==> config.mk <==
export PLATFORM = ihp-sg13g2
export DESIGN_NAME = parking_controller_mg
export DESIGN_NICKNAME = d
export VERILOG_FILES = /design/src/rtl/parking_pkg.sv /design/src/rtl/parking_controller_mg_seg7_decoder.sv /design/src/rtl/parking_controller_mg.sv
export SDC_FILE = /design/constraint.sdc
export NUM_CORES = 1
export LEC_CHECK = 0
export ABC_AREA = 0
export BUFFER_PORTS_ARGS = -buffer_cell sg13g2_buf_1
export CAP_MARGIN = 20
export CELL_PAD_IN_SITES_DETAIL_PLACEMENT = 0
export CELL_PAD_IN_SITES_GLOBAL_PLACEMENT = 1
export CORE_ASPECT_RATIO = 0.8
export CORE_UTILIZATION = 40
export CTS_CLUSTER_SIZE = 6
export DETAILED_ROUTE_END_ITERATION = 16
export HOLD_SLACK_MARGIN = 0.1
export PLACE_DENSITY = 0.77
export SLEW_MARGIN = 20
export SYNTH_ARGS = -nofsm -noshare
export SYNTH_HDL_FRONTEND = slang
export SYNTH_SLANG_ARGS = --single-unit
==> constraint.sdc <==
create_clock -name clk -period 1.15 [get_ports clk]
set_input_delay 0.0575 -clock clk [delete_from_list [all_inputs] [get_ports clk]]
set_output_delay 0.0575 -clock clk [all_outputs]
set_load 0.02 [all_outputs]
==> src/rtl/parking_pkg.sv <==
// parking_pkg: shared definitions for the car-park gate controller.
//   park_state_e   controller state encoding
//   SEG_*          active-low 7-segment patterns (bit 0 = segment a ... bit 6 = g)
//   cnt_width()    bits needed for a counter that counts 0..n-1
package parking_pkg;

  typedef enum logic [2:0] {
    IDLE,
    WAIT_PASSWORD,
    WRONG_PASS,
    RIGHT_PASS,
    STOP,
    LOCKOUT
  } park_state_e;

  localparam logic [6:0] SEG_BLANK = 7'h7F;
  localparam logic [6:0] SEG_L     = 7'h47;
  localparam logic [6:0] SEG_O     = 7'h40;
  localparam logic [6:0] SEG_0     = 7'h40;
  localparam logic [6:0] SEG_1     = 7'h79;
  localparam logic [6:0] SEG_2     = 7'h24;
  localparam logic [6:0] SEG_3     = 7'h30;
  localparam logic [6:0] SEG_4     = 7'h19;
  localparam logic [6:0] SEG_5     = 7'h12;
  localparam logic [6:0] SEG_6     = 7'h02;
  localparam logic [6:0] SEG_7     = 7'h78;
  localparam logic [6:0] SEG_8     = 7'h00;
  localparam logic [6:0] SEG_9     = 7'h10;

  function automatic int unsigned cnt_width(input int unsigned n);
    if (n <= 2) return 1;
    return $clog2(n);
  endfunction

endpackage

==> src/rtl/parking_controller_mg_seg7_decoder.sv <==
// seg7_decoder: BCD digit to active-low 7-segment pattern.
//   bcd   in  4  digit 0..9 (other codes display blank)
//   blank in  1  force all segments off
//   seg   out 7  active-low segments, bit 0 = a
module seg7_decoder
  import parking_pkg::*;
(
  input  logic [3:0] bcd,
  input  logic       blank,
  output logic [6:0] seg
);

  always_comb begin
    seg = SEG_BLANK;
    if (!blank) begin
      case (bcd)
        4'd0:    seg = SEG_0;
        4'd1:    seg = SEG_1;
        4'd2:    seg = SEG_2;
        4'd3:    seg = SEG_3;
        4'd4:    seg = SEG_4;
        4'd5:    seg = SEG_5;
        4'd6:    seg = SEG_6;
        4'd7:    seg = SEG_7;
        4'd8:    seg = SEG_8;
        4'd9:    seg = SEG_9;
        default: seg = SEG_BLANK;
      endcase
    end
  end

endmodule

==> src/rtl/parking_controller_mg.sv <==
// parking_controller_mg: car-park entry gate controller with keypad code
// check, occupancy count, wrong-code lockout and code-entry timeout.
// Optional feature macro: TAILGATE_DETECT_EN (builds the STOP state that
// catches a second car following through an open gate).
//   clk, reset        clock; synchronous active-high reset
//   sensor_entrance   car waiting at the gate
//   sensor_exit       car has passed through the gate
//   sensor_leave      one-cycle pulse, a car left the lot
//   code_in/valid     keypad code and its strobe
//   GREEN_LED/RED_LED gate indicators (registered)
//   HEX_1/HEX_2       tens/ones digit, active-low (registered)
//   occupancy, full   car count and full flag
//   locked            high while in lockout
module parking_controller_mg
  import parking_pkg::*;
#(
  parameter int unsigned          PW_WIDTH    = 4,
  parameter logic [PW_WIDTH-1:0]  PASSWORD    = 4'hA,
  parameter int unsigned          CAPACITY    = 8,
  parameter int unsigned          WAIT_CYCLES = 16,
  parameter int unsigned          MAX_TRIES   = 3,
  parameter int unsigned          LOCK_CYCLES = 32,
  parameter int unsigned          BLINK_DIV   = 4
) (
  input  logic                              clk,
  input  logic                              reset,
  input  logic                              sensor_entrance,
  input  logic                              sensor_exit,
  input  logic                              sensor_leave,
  input  logic [PW_WIDTH-1:0]               code_in,
  input  logic                              code_valid,
  output logic                              GREEN_LED,
  output logic                              RED_LED,
  output logic [6:0]                        HEX_1,
  output logic [6:0]                        HEX_2,
  output logic [$clog2(CAPACITY+1)-1:0]     occupancy,
  output logic                              full,
  output logic                              locked
);

  localparam int unsigned OCC_W  = $clog2(CAPACITY + 1);
  localparam int unsigned TRY_W  = cnt_width(MAX_TRIES + 1);
  localparam int unsigned WAIT_W = cnt_width(WAIT_CYCLES);
  localparam int unsigned LOCK_W = cnt_width(LOCK_CYCLES);
  localparam int unsigned BLNK_W = cnt_width(BLINK_DIV);

  park_state_e       state_q, state_d;
  logic [OCC_W-1:0]  occ_q, occ_d;
  logic [TRY_W-1:0]  tries_q, tries_d, tries_inc;
  logic [WAIT_W-1:0] wait_q, wait_d;
  logic [LOCK_W-1:0] lock_q, lock_d;
  logic [BLNK_W-1:0] blink_cnt_q, blink_cnt_d;
  logic              blink_q, blink_d;
  logic              green_q, green_d;
  logic              red_q, red_d;
  logic [6:0]        hex1_q, hex1_d;
  logic [6:0]        hex2_q, hex2_d;

  logic              full_now, admit, code_ok, code_bad, too_many;
  logic [31:0]       occ_ext;
  logic [3:0]        tens_d, ones_d;
  logic [6:0]        tens_seg, ones_seg;

  // Next state, tries and occupancy
  always_comb begin
    state_d   = state_q;
    tries_inc = tries_q + TRY_W'(1);
    tries_d   = tries_q;
    admit     = 1'b0;
    full_now  = (occ_q == OCC_W'(CAPACITY));
    code_ok   = code_valid && (code_in == PASSWORD);
    code_bad  = code_valid && (code_in != PASSWORD);
    too_many  = (tries_inc >= TRY_W'(MAX_TRIES));

    // A strobe always wins over timeout / sensor release in the same cycle.
    case (state_q)
      IDLE: begin
        if (sensor_entrance && !full_now) state_d = WAIT_PASSWORD;
      end
      WAIT_PASSWORD, WRONG_PASS: begin
        if (code_ok) begin
          state_d = RIGHT_PASS;
          tries_d = '0;
        end else if (code_bad) begin
          tries_d = tries_inc;
          state_d = too_many ? LOCKOUT : WRONG_PASS;
        end else if (state_q == WAIT_PASSWORD) begin
          if (wait_q == WAIT_W'(WAIT_CYCLES - 1)) state_d = IDLE;
        end else if (!sensor_entrance) begin
          state_d = IDLE;
        end
      end
      RIGHT_PASS: begin
        if (sensor_exit) begin
          admit = 1'b1;
`ifdef TAILGATE_DETECT_EN
          state_d = sensor_entrance ? STOP : IDLE;
`else
          state_d = IDLE;
`endif
        end
      end
`ifdef TAILGATE_DETECT_EN
      STOP: begin
        if (code_ok) begin
          tries_d = '0;
          if (!full_now) state_d = RIGHT_PASS;
        end else if (code_bad) begin
          tries_d = tries_inc;
          if (too_many) state_d = LOCKOUT;
        end else if (!sensor_entrance) begin
          state_d = IDLE;
        end
      end
`endif
      LOCKOUT: begin
        if (lock_q == LOCK_W'(LOCK_CYCLES - 1)) state_d = IDLE;
      end
      default: state_d = IDLE;
    endcase

    // Every return to IDLE starts a fresh try count.
    if (state_d == IDLE) tries_d = '0;

    occ_d = occ_q;
    if (admit && !sensor_leave) begin
      occ_d = occ_q + OCC_W'(1);
    end else if (!admit && sensor_leave && (occ_q != '0)) begin
      occ_d = occ_q - OCC_W'(1);
    end
  end

  // Timers and blink divider
  always_comb begin
    wait_d      = (state_q == WAIT_PASSWORD) ? wait_q + WAIT_W'(1) : '0;
    lock_d      = (state_q == LOCKOUT) ? lock_q + LOCK_W'(1) : '0;
    blink_cnt_d = blink_cnt_q + BLNK_W'(1);
    blink_d     = blink_q;
    if (blink_cnt_q == BLNK_W'(BLINK_DIV - 1)) begin
      blink_cnt_d = '0;
      blink_d     = ~blink_q;
    end
  end

  // LEDs and display follow the state being entered so that the registered
  // outputs line up with the registered state.
  always_comb begin
    green_d = 1'b0;
    red_d   = 1'b0;
    case (state_d)
      IDLE:                   red_d   = sensor_entrance && full_now;
      WAIT_PASSWORD, LOCKOUT: red_d   = 1'b1;
      WRONG_PASS, STOP:       red_d   = blink_d;
      RIGHT_PASS:             green_d = blink_d;
      default:                red_d   = 1'b0;
    endcase

    occ_ext = 32'(occ_d);
    tens_d  = 4'(occ_ext / 32'd10);
    ones_d  = 4'(occ_ext % 32'd10);

    hex1_d = tens_seg;
    hex2_d = ones_seg;
    if (state_d == LOCKOUT) begin
      hex1_d = SEG_L;
      hex2_d = SEG_O;
    end
  end

  seg7_decoder u_tens (
    .bcd   (tens_d),
    .blank (tens_d == 4'd0),
    .seg   (tens_seg)
  );

  seg7_decoder u_ones (
    .bcd   (ones_d),
    .blank (1'b0),
    .seg   (ones_seg)
  );

  always_ff @(posedge clk) begin
    if (reset) begin
      state_q     <= IDLE;
      occ_q       <= '0;
      tries_q     <= '0;
      wait_q      <= '0;
      lock_q      <= '0;
      blink_cnt_q <= '0;
      blink_q     <= 1'b0;
      green_q     <= 1'b0;
      red_q       <= 1'b0;
      hex1_q      <= SEG_BLANK;
      hex2_q      <= SEG_BLANK;
    end else begin
      state_q     <= state_d;
      occ_q       <= occ_d;
      tries_q     <= tries_d;
      wait_q      <= wait_d;
      lock_q      <= lock_d;
      blink_cnt_q <= blink_cnt_d;
      blink_q     <= blink_d;
      green_q     <= green_d;
      red_q       <= red_d;
      hex1_q      <= hex1_d;
      hex2_q      <= hex2_d;
    end
  end

  assign GREEN_LED = green_q;
  assign RED_LED   = red_q;
  assign HEX_1     = hex1_q;
  assign HEX_2     = hex2_q;
  assign occupancy = occ_q;
  assign full      = (occ_q == OCC_W'(CAPACITY));
  assign locked    = (state_q == LOCKOUT);

endmodule

# Word-level counts from Yosys, hierarchy flattened
# Memories as Yosys holds them, arrays and structs flattened.
# Index checks and enable logic that the tools add are counted.
[op_classes] order_cmp=1 n_reduce_logical=26 bitwise_logic=4 div=2 muxes=21 eq_ne=15 n_addsub=6
[op_table] operator="$div 4x4->32 const B" count=1
[op_table] operator="$mod 4x4->32 const B" count=1
[op_table] operator="$mux 3" count=9
[op_table] operator="$mux 6" count=3
[op_table] operator="$reduce_or 2->1" count=9
[op_table] operator="$eq 3x2->1 const B" count=4
[op_table] operator="$eq 4x4->1 const B" count=3
[op_table] operator="$pmux 3 s4" count=1
[op_table] operator="$eq 3x3->1 const B" count=3
[op_table] operator="$add 4x1->4 const B" count=2
[op_table] operator="$mux 4" count=2
[op_table] operator="$logic_and 1x1->1" count=7
[op_table] operator="$eq 3x1->1 const B" count=2
[op_table] operator="$logic_not 3->1" count=2
[op_table] operator="$add 5x1->5 const B" count=1
[op_table] operator="$eq 5x5->1 const B" count=1
[op_table] operator="$add 2x1->2 const B" count=2
[op_table] operator="$logic_not 4->1" count=1
[op_table] operator="$mux 2" count=2
[op_table] operator="$ne 4x4->1 const B" count=1
[op_table] operator="$not 1->1" count=4
[op_table] operator="$reduce_bool 4->1" count=1
[op_table] operator="$sub 4x1->4 const B" count=1
[op_table] operator="$logic_not 1->1" count=3
[op_table] operator="7 further kinds" count=9
[word_totals] inputBits=10 romBits=224 elab_cells=90 register_bits=37 memories=2
[mem_list] memory="(name not given)" words=16 width=7 read_ports=1 rd_ports_with_merged_regs=0 write_ports=0 line="parking_controller_mg_seg7_decoder.sv:16" rtl="case (bcd)"
[mem_list] memory="(name not given)" words=16 width=7 read_ports=1 rd_ports_with_merged_regs=0 write_ports=0 line="parking_controller_mg_seg7_decoder.sv:16"

# Longest topological paths before layout
# Gate-level depths: netlist of run 1.
[logic_depth] depth_word=11 depth_mapped=9 ltp_nobuf=7

# Cells and area by module
# Synthesis of run 1 repeated with hierarchy kept, for this count alone.
[unflattened] hier_cells=251 hier_area_um2=3919.0
[by_module_without_submodules] module="parking_controller_mg" n_inst=1 area_each_um2=3278.5 seq_area_each_um2=1812.6 cells_per_inst=188
[by_module_without_submodules] module="seg7_decoder (u_tens)" n_inst=1 area_each_um2=352.0 seq_area_each_um2=0.0 cells_per_inst=35
[by_module_without_submodules] module="seg7_decoder (u_ones)" n_inst=1 area_each_um2=288.5 seq_area_each_um2=0.0 cells_per_inst=28

# Worst setup path before layout of run 1
# No wires, ideal clock.
[synth_path] kind="reg-to-reg" startpoint="reg occ_q[0] (netlist: occupancy[0])" endpoint="reg red_q (netlist: RED_LED)" n_path_buf=1 setup_time_ns=0.126 slack_ns=-0.243 t_required_ns=1.024 path_stages_with_launch=8 t_arrival_ns=1.267 cell_sequence="dfrbpq_1 > buf_16 > nor4_2 > nor4_1 > or2_1 > a221oi_1 > a21o_1 > a21oi_1"
[synth_between] elab_chain_len=8 word_cells_on_any_way=14 cone_classes="eq/ne (5); mux (3); reduce/logical (6)"
[synth_lines] item="start: declaration" line="parking_controller_mg.sv:48" rtl="logic [OCC_W-1:0] occ_q, occ_d;"
[synth_lines] item="start signal: assignment" line="parking_controller_mg.sv:185" rtl="occ_q <= '0;"
[synth_lines] item="start signal: assignment" line="parking_controller_mg.sv:197" rtl="occ_q <= occ_d;"
[synth_lines] item="$eq 4x4->1 *"
[synth_lines] item="named net full" line="parking_controller_mg.sv:37" rtl="output logic full,"
[synth_lines] item="$logic_not 1->1" line="parking_controller_mg.sv:78" rtl="if (sensor_entrance && !full_now) state_d = WAIT_PASSWORD;"
[synth_lines] item="$logic_and 1x1->1" line="parking_controller_mg.sv:78"
[synth_lines] item="$mux 3" line="parking_controller_mg.sv:78"
[synth_lines] item="$pmux 3 s4" line="parking_controller_mg.sv:76" rtl="case (state_q)"
[synth_lines] item="$eq 3x2->1, or another cell as far along" line="parking_controller_mg.sv:150" rtl="case (state_d)"
[synth_lines] item="$reduce_or 2->1" line="parking_controller_mg.sv:150"
[synth_lines] item="$pmux 1 s3 *" line="parking_controller_mg.sv:150"
[synth_lines] item="end signal: assignment" line="parking_controller_mg.sv:204" rtl="red_q <= red_d;"
[synth_lines] item="end: declaration" line="parking_controller_mg.sv:55" rtl="logic red_q, red_d;"
# Mark *: on every way through the listed nets, which the timed path passes. The rest lies on a longest branch.
# A chain may end at the register's enable or synchronous reset.

# Worst setup path in the final report of run 1
[layout_path] startpoint="reg state_q[0]" endpoint="reg hex2_q[6] (netlist: HEX_2[6])"
[layout_between] elab_chain_len=9 word_cells_on_any_way=26 cone_classes="div (1); eq/ne (5); mux (12); reduce/logical (7); memory (1)"
[layout_lines] item="start: declaration" line="parking_controller_mg.sv:47" rtl="park_state_e state_q, state_d;"
[layout_lines] item="start signal: assignment" line="parking_controller_mg.sv:196" rtl="state_q <= state_d;"
[layout_lines] item="$eq 3x2->1" line="parking_controller_mg.sv:76"
[layout_lines] item="$mux 1" line="parking_controller_mg.sv:76"
[layout_lines] item="$logic_not 1->1" line="parking_controller_mg.sv:128" rtl="end else if (!admit && sensor_leave && (occ_q != '0)) begin"
[layout_lines] item="$logic_and 1x1->1 (2 in a row)" line="parking_controller_mg.sv:128"
[layout_lines] item="$mux 4" line="parking_controller_mg.sv:128"
[layout_lines] item="$mux 4" line="parking_controller_mg.sv:126" rtl="if (admit && !sensor_leave) begin"
[layout_lines] item="$mod 4x4->32" line="parking_controller_mg.sv:160" rtl="ones_d = 4'(occ_ext % 32'd10);"
[layout_lines] item="$mem_v2 16x7"
[layout_lines] item="end signal: assignment" line="parking_controller_mg.sv:194" rtl="hex2_q <= SEG_BLANK;"
[layout_lines] item="end signal: assignment" line="parking_controller_mg.sv:206" rtl="hex2_q <= hex2_d;"
[layout_lines] item="end: declaration" line="parking_controller_mg.sv:57" rtl="logic [6:0] hex2_q, hex2_d;"
# Parallel ways exist; a longest one is shown, timed or not.

==> results of run 1 <==
[state kept, by name (all words and copies together) (netlist names)]
signal	cells
GREEN_LED	1
tries_q	2
HEX_1	3
blink_cnt_q	2
state_q	3
blink_q	1
wait_q	4
occupancy	4
lock_q	5
RED_LED	1
HEX_2	7
[critical path, delay by kind of cell, from the launching register on]
family          cells  cell delay (ns)
compound gates      2             0.17
flops               1             0.20
buf+inv             3             0.29
simple gates        5             0.52
[power by group]
part	internal (mW)	switching [mW]	total (mW)
logic	0.0696	0.0949	0.164
clock network	0.304	0.286	0.590
registers	1.57	0.00931	1.58
[worst max-delay path by stage]
stage                       startpoint        to  slack, ns  cells past startpoint
after floorplan           occupancy[0]   RED_LED      -0.18                      7
after global placement      state_q[2]  HEX_2[6]      -0.15                      8
after detailed placement    state_q[2]  HEX_2[6]      -0.15                      8
after CTS                   state_q[2]  HEX_2[2]      -0.14                      8
after global routing        state_q[0]  HEX_2[6]      -0.26                     10
final                       state_q[0]  HEX_2[6]      -0.17                     10
[placed cells by master, fill, tap and decap left out, types with 2 or more instances in the layout]
master,synthesis,final
buf_4,1,10
nand2_2,1,2
a221oi_1,4,4
a21oi_1,12,9
xor2_1,4,4
inv_1,14,21
dfrbpq_2,0,7
nand3b_1,4,4
nor4_2,1,2
and2_1,13,12
a21o_1,4,3
mux2_1,3,3
nand2b_1,4,4
dfrbpq_1,33,26
or2_1,2,2
buf_2,1,10
tiehi,1,35
nand3_1,11,11
nor4_1,3,2
nor3_2,1,4
a22oi_1,2,2
nor2b_1,8,6
nand2_1,18,17
buf_1,7,82
xnor2_1,7,7
nor2b_2,0,2
nor2_2,0,2
buf_8,1,2
a21oi_2,1,4
o21ai_1,16,16
nor2_1,21,19
[logic make-up after synthesis]
logic type | Yosys count
DFF | 33
muxes | 3
buffers and inverters | 25
other | 1
and+or+nand+nor | 95
AOI/OAI and AO/OA | 39
xor gates and xnor gates | 11
[metrics by stage]
| step | power [mW] | instance area, sq um |
|---|---|---|
| 6_report | 2.33 | 4420 |
| 2_1_floorplan | 1.69 | 3580 |
| 5_1_grt | 2.44 | 4420 |
| 3_3_place_gp | 1.75 | 4100 |
| 4_1_cts | 2.36 | 4380 |
| 3_5_place_dp | 1.75 | 4100 |
[routing by layer]
layer | share of wire, % | track usage, %
Metal5 | 0 | 0
Metal4 | 1.0 | 0
Metal3 | 44 | 8.93
Metal2 | 55 | 12.4
[what timing repair did]
action / CTS / global route
pin swaps: 12 / 13
hold endpoints to repair: 3 / 0
setup endpoints to repair: 14 / 18
hold buffers: 1 / 0
gates cloned: 0 / 0
setup buffers: 6 / 4
gates resized for setup: 11 / 7
[layout make-up]
cell class,count,share of cell area (%)
tie cells,35,5.74
inverters,14,1.72
clock inverters,7,0.862
flip-flops and latches,33,36.8
clock buffers,9,2.95
repair buffers,96,17.3
multi-input cells,148,34.6
==> qor.yml, run 1 <==
job:
  drv_cap: 0
setup_path:
  end_kind: "register"
  crit_slowest_cell: "dfrbpq_2"
  cp_data_required_time_ns: 1.24
  reg2reg_slack_ns: -0.17
  r2r_end: "HEX_2[6]"
  crit_top_cell: "nor3_2"
  critPathArrivalTime_ns: 1.41
  worstPathCellList: "nand2_2 -> buf_1 -> nor3_2 -> or2_2 -> o21ai_1 -> buf_2 -> buf_1 -> nor3_2 -> nor3_2 -> o21ai_1"
  crit_type: "reg2reg"
  path_max_fanout: 4
  reg2reg_depth: 10
  reg2reg_from: "state_q[0]"
  cp-start-kind: "register"
  slowest_delay_ns: 0.20
hold_path:
  hold_depth: 4
  min_from: "sensor_entrance"
  holdPathEnd: "RED_LED"
  hold_class: "in2reg"
status:
  violations: "negative setup slack"
  status: "finished with violations"
sta:
  fin_crit_sh_pct: 115
  period_minus_slack_ns: 1.32
  drv_fanout: 0
  finalHoldViolations: 0
  layout_setup_ws_ns: -0.169
  drv_slew: 0
  clock.fmax_mhz: 758
  fin_setup_tns_ns: -1.28
  tightest_slew_ns: 0.250
  setup_viol: 12
  rsz0062_at_grt: "true"
  worst_hold_slack_ns: 0.161
  skew_ns: 0.00745
  slew_headroom_pct: 90.0
placement:
  dp_slack_ns: -0.148
  dp_hpwl_microns: 4430
  gp_congestion: 0.473
  place_inst: 317
  numPortBuffers: 30
power_and_ir_drop:
  peakVddDrop_v: 0.00413
  p_leak_nw: 237
  pwr_density_cell_mw_per_mm2: 527
synthesis:
  synth_comb_area_leader: "simple AND/OR/NAND/NOR gates"
  synth_mux_area_share_pct: 1.65
  netlist.area_leader.share_pct: 49.0
  synth_warnings: 1
  synth_xor_area_share_pct: 4.84
  ys_seq_elements: 33
  yosysSeqAreaShare_pct: 49.0
  postSynthAreaPerCell_sq_um: 16.0
  synth-main-ff-cell: "dfrbpq_1"
  synth_area_sq_mm: 0.00330
  synth-simple-area-share_pct: 25.6
  syn_inst: 207
  synth-compound-area-share_pct: 12.1
  synth.largest_area_cell: "dfrbpq_1"
  ys_types: 34
  synthTopCellsByArea: "dfrbpq_1, nor2_1, o21ai_1"
  yosysMostFrequentCell: "dfrbpq_1"
  synth_commonest_cells: "dfrbpq_1, nor2_1, nand2_1"
floorplan:
  tap_cells: 0
  pin_count: 32
  rows: 21
  die_h_microns: 116
  die_w_microns: 137
  core_area_sq_mm: 0.00804
  dieArea_sq_mm: 0.0159
  initial_core_util_pct: 41.1
clock_network:
  clk_latency_ns: 0.23
  cts_sinks: 33
  cts_tree: "done"
  cts_max_level: 3
  path_clk_slew_ns: 0.04
  cts_buffers: 9
  cts-root-buf: "buf_4"
  clock_path_buffers: 2
final_layout:
  final-seq-area_sq_mm: 0.00163
  fin_cells: 342
  drive_gt1_share_pct: 14.3
  postLayoutCoreUtil_pct: 55.0
  antenna_cells: 0
  final_net_count: 347
  multi_input_area_sq_mm: 0.00153
  area_delta_synth_final_pct: 33.9
  fillCellCount: 500
global_route:
  grt_start_max_net_pins: 9
  grt_pass1_vias: 1707
  antenna_found_initial: 0
  grt_first_pass_wirelength_microns: 9270
  globalRouteOverflowTotal: 0
  grtUsageTotal_pct: 5.27
routing:
  metal4_length_microns: 57
  drt_iter0_drc: 82
  via_per_inst: 4.68
  firstDrtPassIters: 4
  routedWlPerCell_microns: 16.5
  routed_wl_microns: 5650
  vias: 1601
  drc: 0
  final_antenna_net_count: 0
  drt-metal2-wl_microns: 3120
  dr_wl_metal3_microns: 2470
(Power assumes the default switching activity.)
==> run 2, diff against run 1 <==
Settings changed: REMOVE_ABC_BUFFERS set to 1.
==> run 2 against run 1 <==
  * The flow still finishes with violations (negative setup slack)
  * First-iteration DRC count down 16%
  * Sequential power about the same
  * Global-route usage up 0.67 points
  * Sequential cell count unchanged
  * Via count up 7.9%
  * Maximum frequency down 0.42%
  * Clock skew down 0.0043 ns
  * Combinational power up 9.8%
  * Critical path depth unchanged
  * Critical endpoint is now HEX_2[4]
  * Largest cell class unchanged
==> qor.yml, run 2 (synthesized netlist as in run 1, its figures left out) <==
sta:
  slew_headroom_pct: 89.6
  fin_crit_sh_pct: 115
  layout_setup_ws_ns: -0.174
  skew_ns: 0.00317
  setup_viol: 15
  drv_slew: 0
  drv_fanout: 0
  finalHoldViolations: 0
  worst_hold_slack_ns: 0.166
  clock.fmax_mhz: 755
  period_minus_slack_ns: 1.32
  rsz0062_at_grt: "true"
  tightest_slew_ns: 0.261
floorplan:
  rows: 21
  die_w_microns: 137
  die_h_microns: 116
  initial_core_util_pct: 41.1
  pin_count: 32
  dieArea_sq_mm: 0.0159
  core_area_sq_mm: 0.00804
  tap_cells: 0
clock_network:
  path_clk_slew_ns: 0.04
  clock_path_buffers: 2
  cts_hold_buf: 0
  clk_latency_ns: 0.22
  cts_max_level: 3
  cts_tree: "done"
  cts-root-buf: "buf_4"
  cts_sinks: 33
  cts_buffers: 9
final_layout:
  drive_gt1_share_pct: 16.5
  postLayoutCoreUtil_pct: 57.6
  final_net_count: 362
  stdcell_area_sq_mm: 0.00463
  largest_register_ffs: 7
  fin_cells: 357
  final_common_cell: "buf_1"
  antenna_cells: 0
  final_cell_mix: "buf_1, tiehi, dfrbpq_1"
  area_delta_synth_final_pct: 40.2
global_route:
  grt_first_pass_wirelength_microns: 10600
  grt_pass1_vias: 1861
  grt_start_max_net_pins: 9
  globalRouteOverflowTotal: 0
  grtUsageTotal_pct: 5.94
  antenna_found_initial: 0
setup_path:
  crit_slowest_cell: "dfrbpq_2"
  cp_data_required_time_ns: 1.23
  reg2reg_from: "state_q[1]"
  path_max_fanout: 6
  worstPathCellList: "and2_1 -> buf_1 -> nand3_1 -> o21ai_1 -> a221oi_1 -> buf_4 -> buf_1 -> buf_8 -> nand2b_1 -> o21ai_1"
  path_delay_family: "buffers and inverters"
  cp_num_buf_inv: 4
  cp-start-kind: "register"
  critPathArrivalTime_ns: 1.41
  crit_type: "reg2reg"
  end_kind: "register"
  slowest_delay_ns: 0.21
  startpoint: "state_q[1]"
routing:
  firstDrtPassIters: 4
  final_antenna_net_count: 0
  routedWlPerCell_microns: 18.1
  drt_iter0_drc: 69
  via_per_inst: 4.84
  drc: 0
  routed_wl_microns: 6470
  vias: 1728
placement:
  place_inst: 323
  numPortBuffers: 30
  dp_hpwl_microns: 4990
  gp_congestion: 0.455
  placed_area_sq_mm: 0.00412
status:
  violations: "negative setup slack"
  status: "finished with violations"
power_and_ir_drop:
  peakVddDrop_v: 0.00302
  p_int_mw: 1.95
  pwr-share-comb_pct: 7.7
  clockPowerShare_pct: 25.0
  p_switching_mw: 0.394
  pwr_density_cell_mw_per_mm2: 506
  seqPwrFrac_pct: 67.4
  total_power_mw: 2.34
  p_sw_share_pct: 16.8
  p_leak_nw: 230
hold_path:
  min_from: "reset"
  hold_class: "in2reg"
job:
  drv_cap: 0
[run 2: cell type report]
| class | count | area, sq um |
|---|---|---|
| Clock buffer | 9 | 131 |
| Clock inverter | 7 | 38.1 |
| Fill cell | 472 | 3410 |
| Inverter | 14 | 76.2 |
| Multi-Input combinational cell | 148 | 1550 |
| Sequential cell | 33 | 1620 |
| Tie cell | 35 | 254 |
| Timing Repair Buffer | 111 | 962 |
[run 2: final timing paths]
path                         end  slack [ns]  cells after the start
setup reg to reg        HEX_2[4]       -0.17                     10
hold / removal         wait_q[1]        0.17                      3
setup / recovery        HEX_2[4]       -0.17                     10
hold reg to reg   blink_cnt_q[0]        0.28                      1
[run 2: power by group through the flow]
stage | logic (mW) | clock network, mW | registers (mW)
2_1_floorplan | 0.0788 | 0 | 1.60
3_3_place_gp | 0.156 | 0 | 1.59
3_5_place_dp | 0.158 | 0 | 1.59
4_1_cts | 0.171 | 0.602 | 1.58
5_1_grt | 0.203 | 0.669 | 1.58
6_report | 0.180 | 0.585 | 1.58
[run 2: metrics by stage]
| step | setup WS (ns) | setup TNS (ns) |
|---|---|---|
| after floorplan | -0.225 | -2.09 |
| after global placement | -0.156 | -1.72 |
| after detailed placement | -0.190 | -1.96 |
| after CTS | -0.171 | -1.33 |
| after global routing | -0.305 | -3.35 |
| final | -0.174 | -1.49 |
[run 2: tightest hold or removal path, delay by kind of cell]
| kind | cells | cell delay (ns) |
|---|---|---|
| and+or+nand+nor | 2 | 0.19 |
| buffers and inverters | 1 | 0.10 |
[run 2: timing repair]
action	in CTS	in global routing
pin swaps	11	4
setup endpoints to repair	15	20
setup buffers	18	5
resized for setup	23	14
[run 2: per-layer routing]
metal   GRT usage (%)  wire length [microns]  share of wire, %  up-vias
Metal3           10.7                   2940                45       16
Metal1              -                      -                 -      974
Metal5              0                      0                 0        -
Metal2           13.2                   3440                53      738
Metal4         0.0284                     84               1.3        0
==> run 3, diff against run 2 <==
Settings changed: CORE_UTILIZATION 40 to 45, PLACE_DENSITY 0.77 to 0.82.
Clock period 1.15 ns to 1.5 ns, I/O delays scaled along.
==> run 3 against run 2 <==
  * The flow now finishes without violations
  * Global-route usage fell by 0.68 points
  * Cell count fell by 17%
  * Sequential share of layout area grew 5.9 points
  * Power is 25% lower
  * Routed wire length decreased by 18%
  * Worst setup slack better by 0.26 ns
  * Via count down 12%
  * Register-to-register slack improved by 0.26 ns
  * Clock skew about the same
  * Maximum frequency shrank 6.3%
  * Critical path type unchanged
  * Sequential power fell by 23%
==> qor.yml, run 3 (synthesized netlist as in run 1, its figures left out) <==
sta:
  skew_ns: 0.00275
  finalHoldViolations: 0
  drv_fanout: 0
  period_minus_slack_ns: 1.41
  drv_slew: 0
  worst_hold_slack_ns: 0.185
  clock.fmax_mhz: 708
  fin_setup_tns_ns: 0
  layout_setup_ws_ns: 0.0866
  tightest_slew_ns: 0.334
  fin_crit_sh_pct: 94.2
  slew_headroom_pct: 86.7
  setup_viol: 0
final_layout:
  antenna_cells: 0
  drive_gt1_share_pct: 6.10
  final_common_cell: "buf_1"
  largest_register_ffs: 7
  area_delta_synth_final_pct: 19.6
  postLayoutCoreUtil_pct: 57.9
  final_net_count: 300
  final_cell_mix: "buf_1, tiehi, dfrbpq_1"
status:
  status: "finished, final reports clean"
routing:
  vias: 1526
  metal4_length_microns: 42
  firstDrtPassIters: 4
  drc: 0
  routed_wl_microns: 5310
  via_per_inst: 5.17
  highest_layer: "Metal4"
  drt_iter0_drc: 53
  final_antenna_net_count: 0
  routedWlPerCell_microns: 18.0
  drt-metal2-wl_microns: 2530
  dr_wl_metal3_microns: 2730
setup_path:
  end_kind: "register"
  path_max_fanout: 7
  cp-start-kind: "register"
  crit_type: "reg2reg"
  reg2reg_slack_ns: 0.09
  cp_data_required_time_ns: 1.60
  critPathArrivalTime_ns: 1.52
job:
  drv_cap: 0
floorplan:
  initial_core_util_pct: 48.4
  core_area_sq_mm: 0.00683
  pin_count: 32
  dieArea_sq_mm: 0.0146
  die_w_microns: 131
  die_h_microns: 112
  tap_cells: 0
  rows: 19
clock_network:
  cts_tree: "done"
  cts_max_level: 3
  clock_path_buffers: 2
  cts_buffers: 9
  cts-root-buf: "buf_4"
  clk_latency_ns: 0.21
  cts_sinks: 33
  path_clk_slew_ns: 0.04
placement:
  gp_congestion: 0.476
  dp_slack_ns: 0.0538
  dp_hpwl_microns: 4200
  numPortBuffers: 30
global_route:
  grtUsageTotal_pct: 5.25
  globalRouteOverflowTotal: 0
  grt_pass1_vias: 1498
  grt_first_pass_wirelength_microns: 8630
  antenna_found_initial: 0
  grt_start_max_net_pins: 9
hold_path:
  hold_class: "in2reg"
power_and_ir_drop:
  pwr_density_cell_mw_per_mm2: 446
  p_leak_nw: 192
  peakVddDrop_v: 0.00292
-- run 3: report_power, final --
| group | switching, mW | internal (mW) | total (mW) |
|---|---|---|---|
| clock | 0.212 | 0.233 | 0.445 |
| sequential | 0.00981 | 1.20 | 1.21 |
| combinational | 0.0659 | 0.0394 | 0.105 |
-- run 3: critical path: stages (launching register included) --
cell      delay, ns
dfrbpq_1       0.24
nand2_2        0.11
nor4_1         0.20
mux2_1         0.20
o21ai_1        0.11
buf_1          0.14
nor2_1         0.07
mux2_1         0.12
a21o_1         0.11
-- run 3: repair_timing --
action	in CTS	in global routing
gates resized for setup	0	1
endpoints found under the hold margin	2	0
hold buffers	1	0
endpoints found under the setup margin	0	4
setup buffers	0	4
-- run 3: cell type report --
class | count | area [sq um]
fillers | 390 | 2880
flip-flops and latches | 33 | 1620
multi-input cells | 148 | 1470
repair buffers | 49 | 368
tie cells | 35 | 254
clock buffers | 9 | 131
inverters | 14 | 76.2
clock inverters | 7 | 38.1
-- run 3: layer usage --
metal | global-route usage (%) | vias up
Metal2 | 12.2 | 657
Metal4 | 0 | 0
Metal5 | 0 | -
Metal1 | - | 853
Metal3 | 9.20 | 16
-- run 3: worst paths after layout --
check,startpoint,endpoint,depth (start not counted)
max reg2reg,state_q[0],HEX_2[2],8
max,state_q[0],HEX_2[2],8
min reg2reg,blink_cnt_q[0],blink_cnt_q[0],1
min,code_valid,tries_q[1],4
-- run 3: through the flow --
stage,power (mW),instances,instance area [sq um]
after floorplan,1.29,230,3410
after global placement,1.33,274,3730
after detailed placement,1.33,274,3730
after CTS,1.78,291,3910
after global routing,1.83,295,3950
final,1.76,295,3950
